==> src/rtl/uart_pkg.sv <==
// rtl/uart_pkg.sv - shared types and constants for the UART receive path
package uart_pkg;

  typedef enum logic [2:0] {
    IDLE,
    START,
    DATA,
    STOP,
    BREAK
  } rx_state_e;

  localparam int DATA_BITS = 8;

  // Width of a counter that must hold values 0..n-1 (never narrower than 1 bit).
  function automatic int cnt_width(input int n);
    return (n > 1) ? $clog2(n) : 1;
  endfunction

endpackage

==> src/rtl/sync_2ff.sv <==
// rtl/sync_2ff.sv - two-flop synchronizer for asynchronous input pins
module sync_2ff #(
  parameter logic RESET_VAL = 1'b1
) (
  input  logic clk,
  input  logic rst,
  input  logic d_i,
  output logic q_o
);

  logic meta_q, meta_d;
  logic sync_q, sync_d;

  // Next values are simply the previous stage; kept explicit for the _d/_q pairing.
  always_comb begin
    meta_d = d_i;
    sync_d = meta_q;
  end

  // Both stages load the idle level on reset so no edge is seen on release.
  always_ff @(posedge clk) begin
    if (rst) begin
      meta_q <= RESET_VAL;
      sync_q <= RESET_VAL;
    end else begin
      meta_q <= meta_d;
      sync_q <= sync_d;
    end
  end

  assign q_o = sync_q;

endmodule

==> src/rtl/uart_rx_core.sv <==
// rtl/uart_rx_core.sv - 8N1 serial receiver with valid/ready byte handoff
module uart_rx_core
  import uart_pkg::*;
#(
  parameter int CLKS_PER_BIT = 16
) (
  input  logic                 clk,
  input  logic                 rst,
  input  logic                 rx_i,
  output logic [DATA_BITS-1:0] data_o,
  output logic                 valid_o,
  input  logic                 ready_i,
  output logic                 frame_err_o,
  output logic                 overrun_o,
  output logic                 busy_o
);

  localparam int HALF_BIT = CLKS_PER_BIT / 2;
  localparam int CW = cnt_width(CLKS_PER_BIT);
  localparam logic [CW-1:0] HALF_LAST = CW'(HALF_BIT - 1);
  localparam logic [CW-1:0] BIT_LAST  = CW'(CLKS_PER_BIT - 1);
  localparam logic [2:0]    LAST_BIT  = 3'(DATA_BITS - 1);

  logic rxs;

  rx_state_e state_q, state_d;
  logic [CW-1:0] cnt_q, cnt_d;
  logic [2:0] bit_q, bit_d;
  logic [DATA_BITS-1:0] shift_q, shift_d;
  logic [DATA_BITS-1:0] data_q, data_d;
  logic valid_q, valid_d;
  logic ferr_q, ferr_d;
  logic ovr_q, ovr_d;
  logic deliver;

  sync_2ff #(.RESET_VAL(1'b1)) u_sync (
    .clk (clk),
    .rst (rst),
    .d_i (rx_i),
    .q_o (rxs)
  );

  // Frame sequencing, mid-bit sampling and the output handshake.
  always_comb begin
    state_d = state_q;
    cnt_d   = cnt_q;
    bit_d   = bit_q;
    shift_d = shift_q;
    data_d  = data_q;
    valid_d = valid_q;
    ferr_d  = 1'b0;
    ovr_d   = ovr_q;
    deliver = 1'b0;

    if (valid_q && ready_i) valid_d = 1'b0;

    case (state_q)
      IDLE: begin
        if (!rxs) begin
          state_d = START;
          cnt_d   = '0;
        end
      end
      START: begin
        if (cnt_q == HALF_LAST) begin
          cnt_d = '0;
          if (!rxs) begin
            state_d = DATA;
            bit_d   = '0;
          end else begin
            state_d = IDLE;
          end
        end else begin
          cnt_d = cnt_q + 1'b1;
        end
      end
      DATA: begin
        if (cnt_q == BIT_LAST) begin
          cnt_d   = '0;
          shift_d = {rxs, shift_q[DATA_BITS-1:1]};
          bit_d   = bit_q + 3'd1;
          if (bit_q == LAST_BIT) state_d = STOP;
        end else begin
          cnt_d = cnt_q + 1'b1;
        end
      end
      STOP: begin
        if (cnt_q == BIT_LAST) begin
          cnt_d = '0;
          if (rxs) begin
            state_d = IDLE;
            deliver = 1'b1;
          end else begin
            ferr_d  = 1'b1;
            state_d = BREAK;
          end
        end else begin
          cnt_d = cnt_q + 1'b1;
        end
      end
      BREAK: begin
        if (rxs) state_d = IDLE;
      end
      default: state_d = IDLE;
    endcase

    // A new byte may replace one that is being accepted in this same cycle.
    if (deliver) begin
      if (!valid_q || ready_i) begin
        data_d  = shift_q;
        valid_d = 1'b1;
      end else begin
        ovr_d = 1'b1;
      end
    end
  end

  // State and datapath registers; reset abandons any frame in progress.
  always_ff @(posedge clk) begin
    if (rst) begin
      state_q <= IDLE;
      cnt_q   <= '0;
      bit_q   <= '0;
      shift_q <= '0;
      data_q  <= '0;
      valid_q <= 1'b0;
      ferr_q  <= 1'b0;
      ovr_q   <= 1'b0;
    end else begin
      state_q <= state_d;
      cnt_q   <= cnt_d;
      bit_q   <= bit_d;
      shift_q <= shift_d;
      data_q  <= data_d;
      valid_q <= valid_d;
      ferr_q  <= ferr_d;
      ovr_q   <= ovr_d;
    end
  end

  assign data_o      = data_q;
  assign valid_o     = valid_q;
  assign frame_err_o = ferr_q;
  assign overrun_o   = ovr_q;
  assign busy_o      = (state_q != IDLE);

endmodule
==> config.mk <==
export PLATFORM = ihp-sg13g2
export DESIGN_NAME = uart_rx_core
export DESIGN_NICKNAME = d
export VERILOG_FILES = /design/src/rtl/uart_pkg.sv /design/src/rtl/sync_2ff.sv /design/src/rtl/uart_rx_core.sv
export SDC_FILE = /design/constraint.sdc
export NUM_CORES = 1
export LEC_CHECK = 0
export ABC_AREA = 1
export BUFFER_PORTS_ARGS = -buffer_cell sg13g2_buf_4
export CAP_MARGIN = 20
export CORE_MARGIN = 22
export CORE_UTILIZATION = 51
export DETAILED_ROUTE_END_ITERATION = 12
export PLACE_DENSITY_LB_ADDON = 0.25
export SYNTH_ARGS = -nofsm -noshare
export SYNTH_HDL_FRONTEND = slang
export SYNTH_SLANG_ARGS = --single-unit
==> constraint.sdc <==
create_clock -name clk -period 1.1 [get_ports clk]
set_clock_uncertainty 0.15 [all_clocks]
set_input_delay 0.055 -clock clk [delete_from_list [all_inputs] [get_ports clk]]
set_output_delay 0.055 -clock clk [all_outputs]
set_load 0.005 [all_outputs]
==> summary.md, run 1 <==
| Metric | Value |
|---|---|
| Dpl cells | 222 |
| Final Wtd Congestion | 0.4659 |
| Synth area leader | dfrbpq_1 |
| Hold Crit Class | input port to flop |
| Failing checks | negative setup slack |
| Top_reg_cell synth | dfrbpq_1 |
| Count leader, synth | dfrbpq_1 |
| Nets@finish | 251 |
| Combinational power share | 0.152 |
| Worst-path clk slew | 40 ps |
| Initial antenna violation count | 0 |
| Finished Cell Area | 3660 um2 |
| Die height | 114.8 um |
| Pwr/cell area | 720.8 nW/um2 |
| Rows | 18 |
| Setup-failing EPs final | 19 |
| RSZ-0062 raised after global routing | yes |
| TritonCTS clock tree | built |
| Port bufs | 15 |
| Cell variety after synth | 21 |
| Drt via density | 5.203 |
| DRT iter0 DRCs | 69 |
| Max_slew headroom | 0.9195 |
| Pin count of the biggest net entering global routing | 9 |
| Critical Path RT | 1040 ps |
| Filler cell count in the final layout | 205 |
| Fin crit period | 1188 ps |
| # diodes | 0 |
| Cells after Synth | 153 |
| Cell Int Power | 0.002116 W |
| Gr usage total | 0.05442 |
| Crit end category | flop |
| Share of cells above drive strength 1 | 0.2789 |
| Post-synth top cells | 31 x dfrbpq_1, 30 x a21oi_1, 20 x inv_1, 17 x o21ai_1, 14 x nand2_1 |
| CP startpoint | state_q[1] |
| Max-fanout violation count | 0 |
| Syn. warnings | 1 |
| I/O pin cnt | 16 |
| Post-DP Area | 3188 um2 |
| WL Metal3 | 1.885 mm |
| Final std cells w/o fill | 251 |
| Routed Antenna Nets | 0 |
| Worst slew pin tran | 201.8 ps |
| Clock share of power | 0.237 |
| Die X | 114.8 um |
| First-pass iteration count of the detailed router | 4 |
| Fmax | 0.8418 GHz |
| Final Hold Fails | 0 |
| Root Buffer | buf_4 |
| Final WS setup | -88.00 ps |
| P_leak | 97.60 nW |
| Final setup TNS | -742.8 ps |
| Seq pwr share | 0.611 |
| Seq cells post-synth | 31 |
| Worst Path Arrival | 1130 ps |
| Hold Startpoint | rst |
| Final Cycle Share | 1.080 |
| Wire per inst | 19.01 um |
| Total Wirelength | 4.772 mm |
| Worst VDD drop | 6.331 mV |
| Top cells by area, synth | dfrbpq_1 59%, a21oi_1 11%, o21ai_1 6.0%, inv_1 4.3%, nand2_1 4.0% |
| Die area | 13,180 um2 |
| Crit-path max FO | 4 |
| Maxcap violations | 0 |
| Via count | 1,306 |
| Crit Path Class | flop to flop |
| Top-area cell type share of the netlist area | 0.5940 |
| Clk sinks | 31 |
| CTS max path bufs | 2 |
| Starting Density | 0.5325 |
| Status | complete, but fails checks |
| Htree depth | 3 |
| Core ar. | 4801 um2 |
| P&R area growth vs syn | 43.15% |
| CP Launch Type | flop |
| Syn_area_per_cell | 16.71 um2 |
| Wire length on Metal2 | 2.725 mm |
| Switching share of power | 0.1978 |
| Wire length on Metal4 | 153 um |
| CTS Buf Count | 9 |
| Post-synthesis sequential area ratio | 0.5940 |
| GRT overflow | 0 |
| Remaining DRCs | 0 |
| DPL Wire Length | 3.435 mm |
| Fin util | 0.7623 |
| Worst-Skew Late Latency | 220 ps |
| Pins over their slew limit | 0 |
| Syn Std Cell Area | 2556 um2 |
| Worst r2r src | state_q[1] |
| Tapcell count | 0 |
| Switching pwr | 0.0005218 W |
| First-pass GRT wire length | 7.459 mm |
| Vias in the first global route | 1,294 |
cell type report:
cell class | count | area (um2) | share of cell area
clock buffers | 14 | 166.9 | 0.04561
flip-flops and latches | 31 | 1528 | 0.4175
repair buffers | 58 | 664.1 | 0.1815
multi-input cells | 94 | 939.9 | 0.2568
tie cells | 31 | 225.0 | 0.06148
clock inverters | 1 | 5.443 | 0.001487
inverters | 22 | 130.6 | 0.03570
final timing paths:
check	endpoint	slack (ps)	cells past startpoint
min reg2reg	u_sync.q_o	130	1
max	state_q[1]	-90	9
max reg2reg	state_q[1]	-90	9
min	u_sync.meta_q	20	4
cell usage in the layout (no fill, tap or decap), drive strengths merged:
cell type / n
a221oi: 2
nor3: 4
nor2: 11
nand3: 5
nand2: 15
nand2b: 3
buf: 68
nand3b: 3
inv: 23
dfrbpq: 31
o21ai: 17
nor2b: 1
dlygate4sd3: 4
tiehi: 31
a21o: 2
or2: 1
a21oi: 30
critical path, cell delays in order (launching register included):
cell and delay, ps:
dfrbpq_2 190, buf_2 90, nor2_2 130, nand3_1 150, nand2_2 70, nor2_2 40, nand3_1 60, buf_1 80
nand2_1 50, a21oi_1 60
through the flow:
stage                     setup slack, ps  hold WS, ps  total power (W)
after floorplan                    -80.98        1.751         0.001815
after global placement             -50.66        65.54         0.001925
after detailed placement           -63.38        71.82         0.001940
after CTS                          -45.75        21.24         0.002589
after global routing               -168.2        28.69         0.002758
final                              -88.00        24.80         0.002638
metal layers:
metal   vias to the layer above  global-route usage  part of all wire
Metal2                      562              0.1477              0.57
Metal5                        -                   0            0.0017
Metal4                        4            0.001136             0.032
Metal3                       41             0.07831              0.40
Metal1                      699                   -                 -
logic make-up after synthesis:
group	count (synthesis)	share of synthesized area
AO/OA/AOI/OAI	51	0.1881
AND/OR/NAND/NOR	43	0.1441
flip-flops	31	0.5940
buffers and inverters	27	0.07097
other	1	0.002839
flip-flops by register name (all words and copies together) (netlist names):
name,cells
u_sync.meta_q,1
bit_q,3
shift_q,8
data_o,8
valid_o,1
frame_err_o,1
cnt_q,4
state_q,3
overrun_o,1
u_sync.q_o,1
power by group through the flow:
stage / clock network [W] / registers, W / logic, W
after CTS: 0.000636 / 0.00161 / 0.000346
final: 0.000624 / 0.00161 / 0.000401
after global placement: 0 / 0.00162 / 0.000302
after floorplan: 0 / 0.00163 / 0.000189
after detailed placement: 0 / 0.00162 / 0.000316
after global routing: 0.000688 / 0.00161 / 0.000455
repair_timing:
item	in CTS	in global routing
hold endpoints to repair	7	0
gates resized for setup	6	30
setup buffers	5	7
setup endpoints to repair	20	27
cloned	0	0
hold buffers	4	0
pin swaps	2	11
(Power assumes the default switching activity.)
==> run 2: changes to the inputs <==
- ABC_AREA: 1 -> unset
- CORE_UTILIZATION: 51 -> 55
- PLACE_DENSITY: unset -> 0.83
- PLACE_DENSITY_LB_ADDON: 0.25 -> unset
- clock period: 1.1 -> 1.3 ns (I/O delays scaled with it)
==> run 2 against run 1 <==
  * The run still ends with negative setup slack unresolved
  * Sequential cell count did not move
  * Wire length rose by 6.1%
  * Clock power fell by 24%
  * Combinational power fell by 53%
  * Count of clock-buffer cells in the layout fell by 5
  * Via count rose by 4.7%
  * Die area rose by 0.26%
==> summary.md, run 2 <==
| Metric | Value |
|---|---|
| Post-DP Area | 3217 um2 |
| Syn. warnings | 1 |
| Final Wtd Congestion | 0.4702 |
| Crit end category | flop |
| Switching share of power | 0.1703 |
| Worst-Skew Late Latency | 220 ps |
| Max-fanout violation count | 0 |
| Via count | 1,368 |
| Final Hold Fails | 0 |
| Clock share of power | 0.236 |
| Failing checks | negative setup slack |
| Root Buffer | buf_4 |
| Status | complete, but fails checks |
| Seq pwr share | 0.670 |
| Hold Crit Class | flop to flop |
| CTS max path bufs | 2 |
| Clk sinks | 31 |
| Fmax | 0.7584 GHz |
| Total chip power | 0.002001 W |
| Post-place setup slack | 18.99 ps |
| Worst Path Arrival | 1270 ps |
| Syn_area_per_cell | 16.58 um2 |
| Post-synth top cells | 38 x nand2_1, 31 x dfrbpq_1, 21 x a21oi_1, 14 x nor2_1 |
| Tapcell count | 0 |
| Vias in the first global route | 1,314 |
| RSZ-0062 raised after global routing | yes |
| P&R area growth vs syn | 26.74% |
| Top-area cell type share of the netlist area | 0.5485 |
| Seq cells post-synth | 31 |
| Total Wirelength | 5.061 mm |
| Final Cycle Share | 1.014 |
| Pwr/cell area | 570.2 nW/um2 |
| Gr usage total | 0.05672 |
| Post-synthesis sequential area ratio | 0.5485 |
| Switching pwr | 0.0003408 W |
| Critical Path RT | 1250 ps |
| Top_reg_cell synth | dfrbpq_1 |
| P_leak | 99.77 nW |
| CTS Buf Count | 9 |
| DPL Wire Length | 3.613 mm |
| Finished Cell Area | 3509 um2 |
| Nets@finish | 243 |
| GRT overflow | 0 |
| Remaining DRCs | 0 |
| Final setup TNS | -18.57 ps |
| Filler cell count in the final layout | 222 |
| Wire per inst | 21.26 um |
| Synth area leader | dfrbpq_1 |
| DRT iter0 DRCs | 109 |
| Core ar. | 4801 um2 |
| Final WS setup | -18.57 ps |
| Pins over their slew limit | 0 |
| TritonCTS clock tree | built |
| Worst-path clk slew | 40 ps |
| I/O pin cnt | 16 |
| Pin count of the biggest net entering global routing | 9 |
| Routed Antenna Nets | 0 |
| Maxcap violations | 0 |
| Die area | 13,210 um2 |
| Most frequent cells in the layout | 37 x nand2_1, 31 x tiehi, 28 x dfrbpq_1, 24 x buf_4, 21 x a21oi_1 |
| Crit-path max FO | 6 |
| Die X | 115.0 um |
| Max_slew headroom | 0.9227 |
| Worst slew pin tran | 193.9 ps |
| CP Launch Type | flop |
| Setup-failing EPs final | 1 |
| First-pass GRT wire length | 8.028 mm |
| Starting Density | 0.5767 |
| Share of cells above drive strength 1 | 0.1681 |
| Commonest non-fill, non-tap cell in the layout | nand2_1 |
| Cells after Synth | 167 |
| Crit Path Class | flop to flop |
| Cell Int Power | 0.001660 W |
| # diodes | 0 |
| Worst VDD drop | 6.085 mV |
| Initial antenna violation count | 0 |
| Cell variety after synth | 30 |
| Drt via density | 5.748 |
| First-pass iteration count of the detailed router | 4 |
| Die height | 115.0 um |
| Fin crit period | 1319 ps |
| Htree depth | 3 |
| Worst hold slack | 134.4 ps |
| Top cells by area, synth | dfrbpq_1 55%, nand2_1 10%, a21oi_1 6.9%, nor2_1 3.7%, a21o_1 2.3% |
| Rows | 18 |
| Syn Std Cell Area | 2769 um2 |
| Combinational power share | 0.094 |
| Count leader, synth | nand2_1 |
| Port bufs | 15 |
-- run 2: final cells by class --
cell class	count	area (um2)	share of cell area
sequential	31	1524	0.4343
multi-input combinational	125	1154	0.3289
timing repair buffer	39	459.0	0.1308
tie	31	225.0	0.06412
clock buffer	9	130.6	0.03723
inverter	2	10.89	0.003102
clock inverter	1	5.443	0.001551
-- run 2: metal layers --
layer / wire length (um) / share of wire / GRT usage / vias up
Metal5: 0 / 0 / 0 / -
Metal4: 295 / 0.058 / 0 / 0
Metal3: 2043 / 0.40 / 0.08000 / 50
Metal2: 2723 / 0.54 / 0.1571 / 612
Metal1: - / - / - / 706
-- run 2: cell families after synthesis --
family / synth area share
other: 0.002621
DFF: 0.5485
buffers and inverters: 0.03408
and+or+nand+nor: 0.2654
AOI/OAI and AO/OA: 0.1245
xor gates and xnor gates: 0.005243
muxes: 0.01966
-- run 2: power groups by stage --
| stage | clock network [W] | registers [W] | logic, W |
|---|---|---|---|
| 2_1_floorplan | 0 | 0.00134 | 0.000131 |
| 3_3_place_gp | 0 | 0.00135 | 0.000159 |
| 3_5_place_dp | 0 | 0.00135 | 0.000165 |
| 4_1_cts | 0.000486 | 0.00134 | 0.000172 |
| 5_1_grt | 0.000524 | 0.00134 | 0.000210 |
| 6_report | 0.000472 | 0.00134 | 0.000187 |
-- run 2: worst paths after layout --
kind            startpoint    endpoint  slack [ps]  depth (start not counted)
min reg2reg  u_sync.meta_q  u_sync.q_o         130                          1
max             state_q[1]  state_q[1]         -20                          7
min          u_sync.meta_q  u_sync.q_o         130                          1
max reg2reg     state_q[1]  state_q[1]         -20                          7
-- run 2: timing repair --
| item | in CTS | in global routing |
|---|---|---|
| gates resized for setup | 0 | 8 |
| endpoints found under the setup margin | 2 | 17 |
| pin swaps | 1 | 5 |
| hold endpoints to repair | 9 | 0 |
| hold buffers | 3 | 0 |
| setup buffers | 1 | 7 |
| gates cloned | 0 | 0 |
-- run 2: critical path, stage by stage (launching register included) --
cell	delay (ps)
dfrbpq_1	190
buf_2	110
nor2b_1	130
a22oi_1	120
or2_2	190
buf_1	90
nor3_1	110
a21o_1	110
-- run 2: per-stage QoR --
stage                     instances    util
after floorplan                 197       -
after global placement          217  0.6701
after detailed placement        217  0.6701
after CTS                       231  0.7135
after global routing            238  0.7309
final                           238  0.7309
==> run 3: changes to the inputs <==
- CORE_UTILIZATION: 55 -> 23
- PLACE_DENSITY: 0.83 -> 0.44
==> run 3 against run 2 <==
  * The run now ends clean
  * Core utilization is 43 points lower
  * First-iteration DRC count is 57% lower
  * Count of clock-buffer cells in the layout stayed put
  * Via count is 8.8% lower
  * Register-to-register slack better by 110 ps
  * Non-clock buffer count is 1 lower
  * Clock power is 2% higher
  * Sequential power hardly changed
  * Worst hold slack better by 0.65 ps
  * Wire length is 8.0% lower
  * Sequential share of layout area is 0.21 points higher
  * Largest cell class unchanged
==> summary.md, run 3 (same netlist as run 2, synthesis figures left out) <==
| Metric | Value |
|---|---|
| Status | complete, no violations |
| Worst slew pin tran | 177.0 ps |
| Max-fanout violation count | 0 |
| Die area | 23,630 um2 |
| Crit Path Class | flop to flop |
| Setup-failing EPs final | 0 |
| Starting Density | 0.2390 |
| Nets@finish | 242 |
| Die height | 153.7 um |
| Worst hold slack | 135.1 ps |
| CTS max path bufs | 2 |
| DPL Wire Length | 3.556 mm |
| Critical Path RT | 1260 ps |
| Total chip power | 0.001999 W |
| Share of cells above drive strength 1 | 0.1561 |
| Pin count of the biggest net entering global routing | 9 |
| Total Wirelength | 4.654 mm |
| DRT iter0 DRCs | 47 |
| Worst VDD drop | 11.02 mV |
| Maxcap violations | 0 |
| Final Hold Fails | 0 |
| Crit-path max FO | 4 |
| Max_slew headroom | 0.9294 |
| Wire per inst | 19.64 um |
| Gr usage total | 0.03097 |
| Most frequent cells in the layout | 38 x nand2_1, 31 x dfrbpq_1, 31 x tiehi, 24 x buf_4, 21 x a21oi_1 |
| Core ar. | 11,580 um2 |
| Fin crit period | 1208 ps |
| Crit end category | flop |
| Hold Crit Class | flop to flop |
| Finished Cell Area | 3480 um2 |
| Worst-Skew Late Latency | 230 ps |
| Fmax | 0.8278 GHz |
| Final std cells w/o fill | 237 |
| Via count | 1,247 |
| P&R area growth vs syn | 25.69% |
| I/O pin cnt | 16 |
| P_leak | 514.2 nW |
| Pwr/cell area | 574.3 nW/um2 |
| First-pass GRT wire length | 7.819 mm |
| TritonCTS clock tree | built |
| Routed Antenna Nets | 0 |
| Remaining DRCs | 0 |
| # diodes | 0 |
| Final Wtd Congestion | 0.4805 |
| Drt via density | 5.262 |
| GRT overflow | 0 |
| Clk sinks | 31 |
| Worst Path Arrival | 1170 ps |
| Worst-path clk slew | 40 ps |
| First-pass iteration count of the detailed router | 4 |
| CP Launch Type | flop |
| Pins over their slew limit | 0 |
| Port bufs | 15 |
| Final Cycle Share | 0.9292 |
| Tapcell count | 0 |
| Root Buffer | buf_4 |
| Dpl cells | 222 |
| Post-DP Area | 3259 um2 |
| Vias in the first global route | 1,333 |
| Commonest non-fill, non-tap cell in the layout | nand2_1 |
| Rows | 28 |
| Final setup TNS | 0 ps |
| Die X | 153.7 um |
| Initial antenna violation count | 0 |
| Htree depth | 3 |
| CTS Buf Count | 9 |
run 3: cell types whose count changed in the layout (fill, tap and decap cells not counted):
| cell | change |
|---|---|
| dfrbpq_1 | +3 |
| buf_1 | -2 |
| dfrbpq_2 | -3 |
| buf_8 | -1 |
| nand2_1 | +1 |
| nand2_2 | -1 |
| buf_2 | +2 |
run 3: final timing paths:
| kind | startpoint | to | slack (ps) | cells after the start |
|---|---|---|---|---|
| worst max-delay path | cnt_q[2] | state_q[0] | 90 | 5 |
| worst max register to register | cnt_q[2] | state_q[0] | 90 | 5 |
| worst min register to register | u_sync.meta_q | u_sync.q_o | 140 | 1 |
| worst min-delay path | u_sync.meta_q | u_sync.q_o | 140 | 1 |
run 3: final cells by class:
cell class / count / area (um2)
fill: 807 / 8103
clock buffer: 9 / 130.6
sequential: 31 / 1519
clock inverter: 1 / 5.443
multi-input combinational: 125 / 1150
tie: 31 / 225.0
timing repair buffer: 38 / 439.1
inverter: 2 / 10.89
run 3: worst max-delay path, cell delays in order, from the launching register on:
cell      delay, ps
dfrbpq_1        190
buf_1           110
nand4_1         150
a221oi_1        200
nand2_1         140
mux2_1          160
run 3: routing by layer:
metal | track usage | vias to the layer above | wire (um) | part of all wire
Metal2 | 0.07541 | 540 | 2460 | 0.53
Metal5 | 0 | - | 0 | 0
Metal4 | 0 | 0 | 4 | 0.00086
Metal3 | 0.05120 | 2 | 2188 | 0.47
Metal1 | - | 705 | - | -
run 3: through the flow:
| step | util | setup WS [ps] |
|---|---|---|
| global placement | 0.2813 | 80.53 |
| CTS | 0.2973 | 39.54 |
| finish | 0.3004 | 92.04 |
| detailed placement | 0.2813 | 49.30 |
| floorplan | - | 141.7 |
| global route | 0.3004 | -6.518 |
run 3: timing repair:
action                                 4_1_cts  5_1_grt
setup endpoints to repair                    0       14
endpoints found under the hold margin       11        0
hold buffers                                 3        0
gates resized for setup                      0        3
setup buffers                                0        2
run 3: report_power, final:
group | total (W) | switching (W) | internal, W
Combinational | 0.000180 | 0.0000948 | 0.0000847
Sequential | 0.00134 | 0.0000183 | 0.00132
Clock | 0.000483 | 0.000228 | 0.000255
Total | 0.00200 | 0.000341 | 0.00166
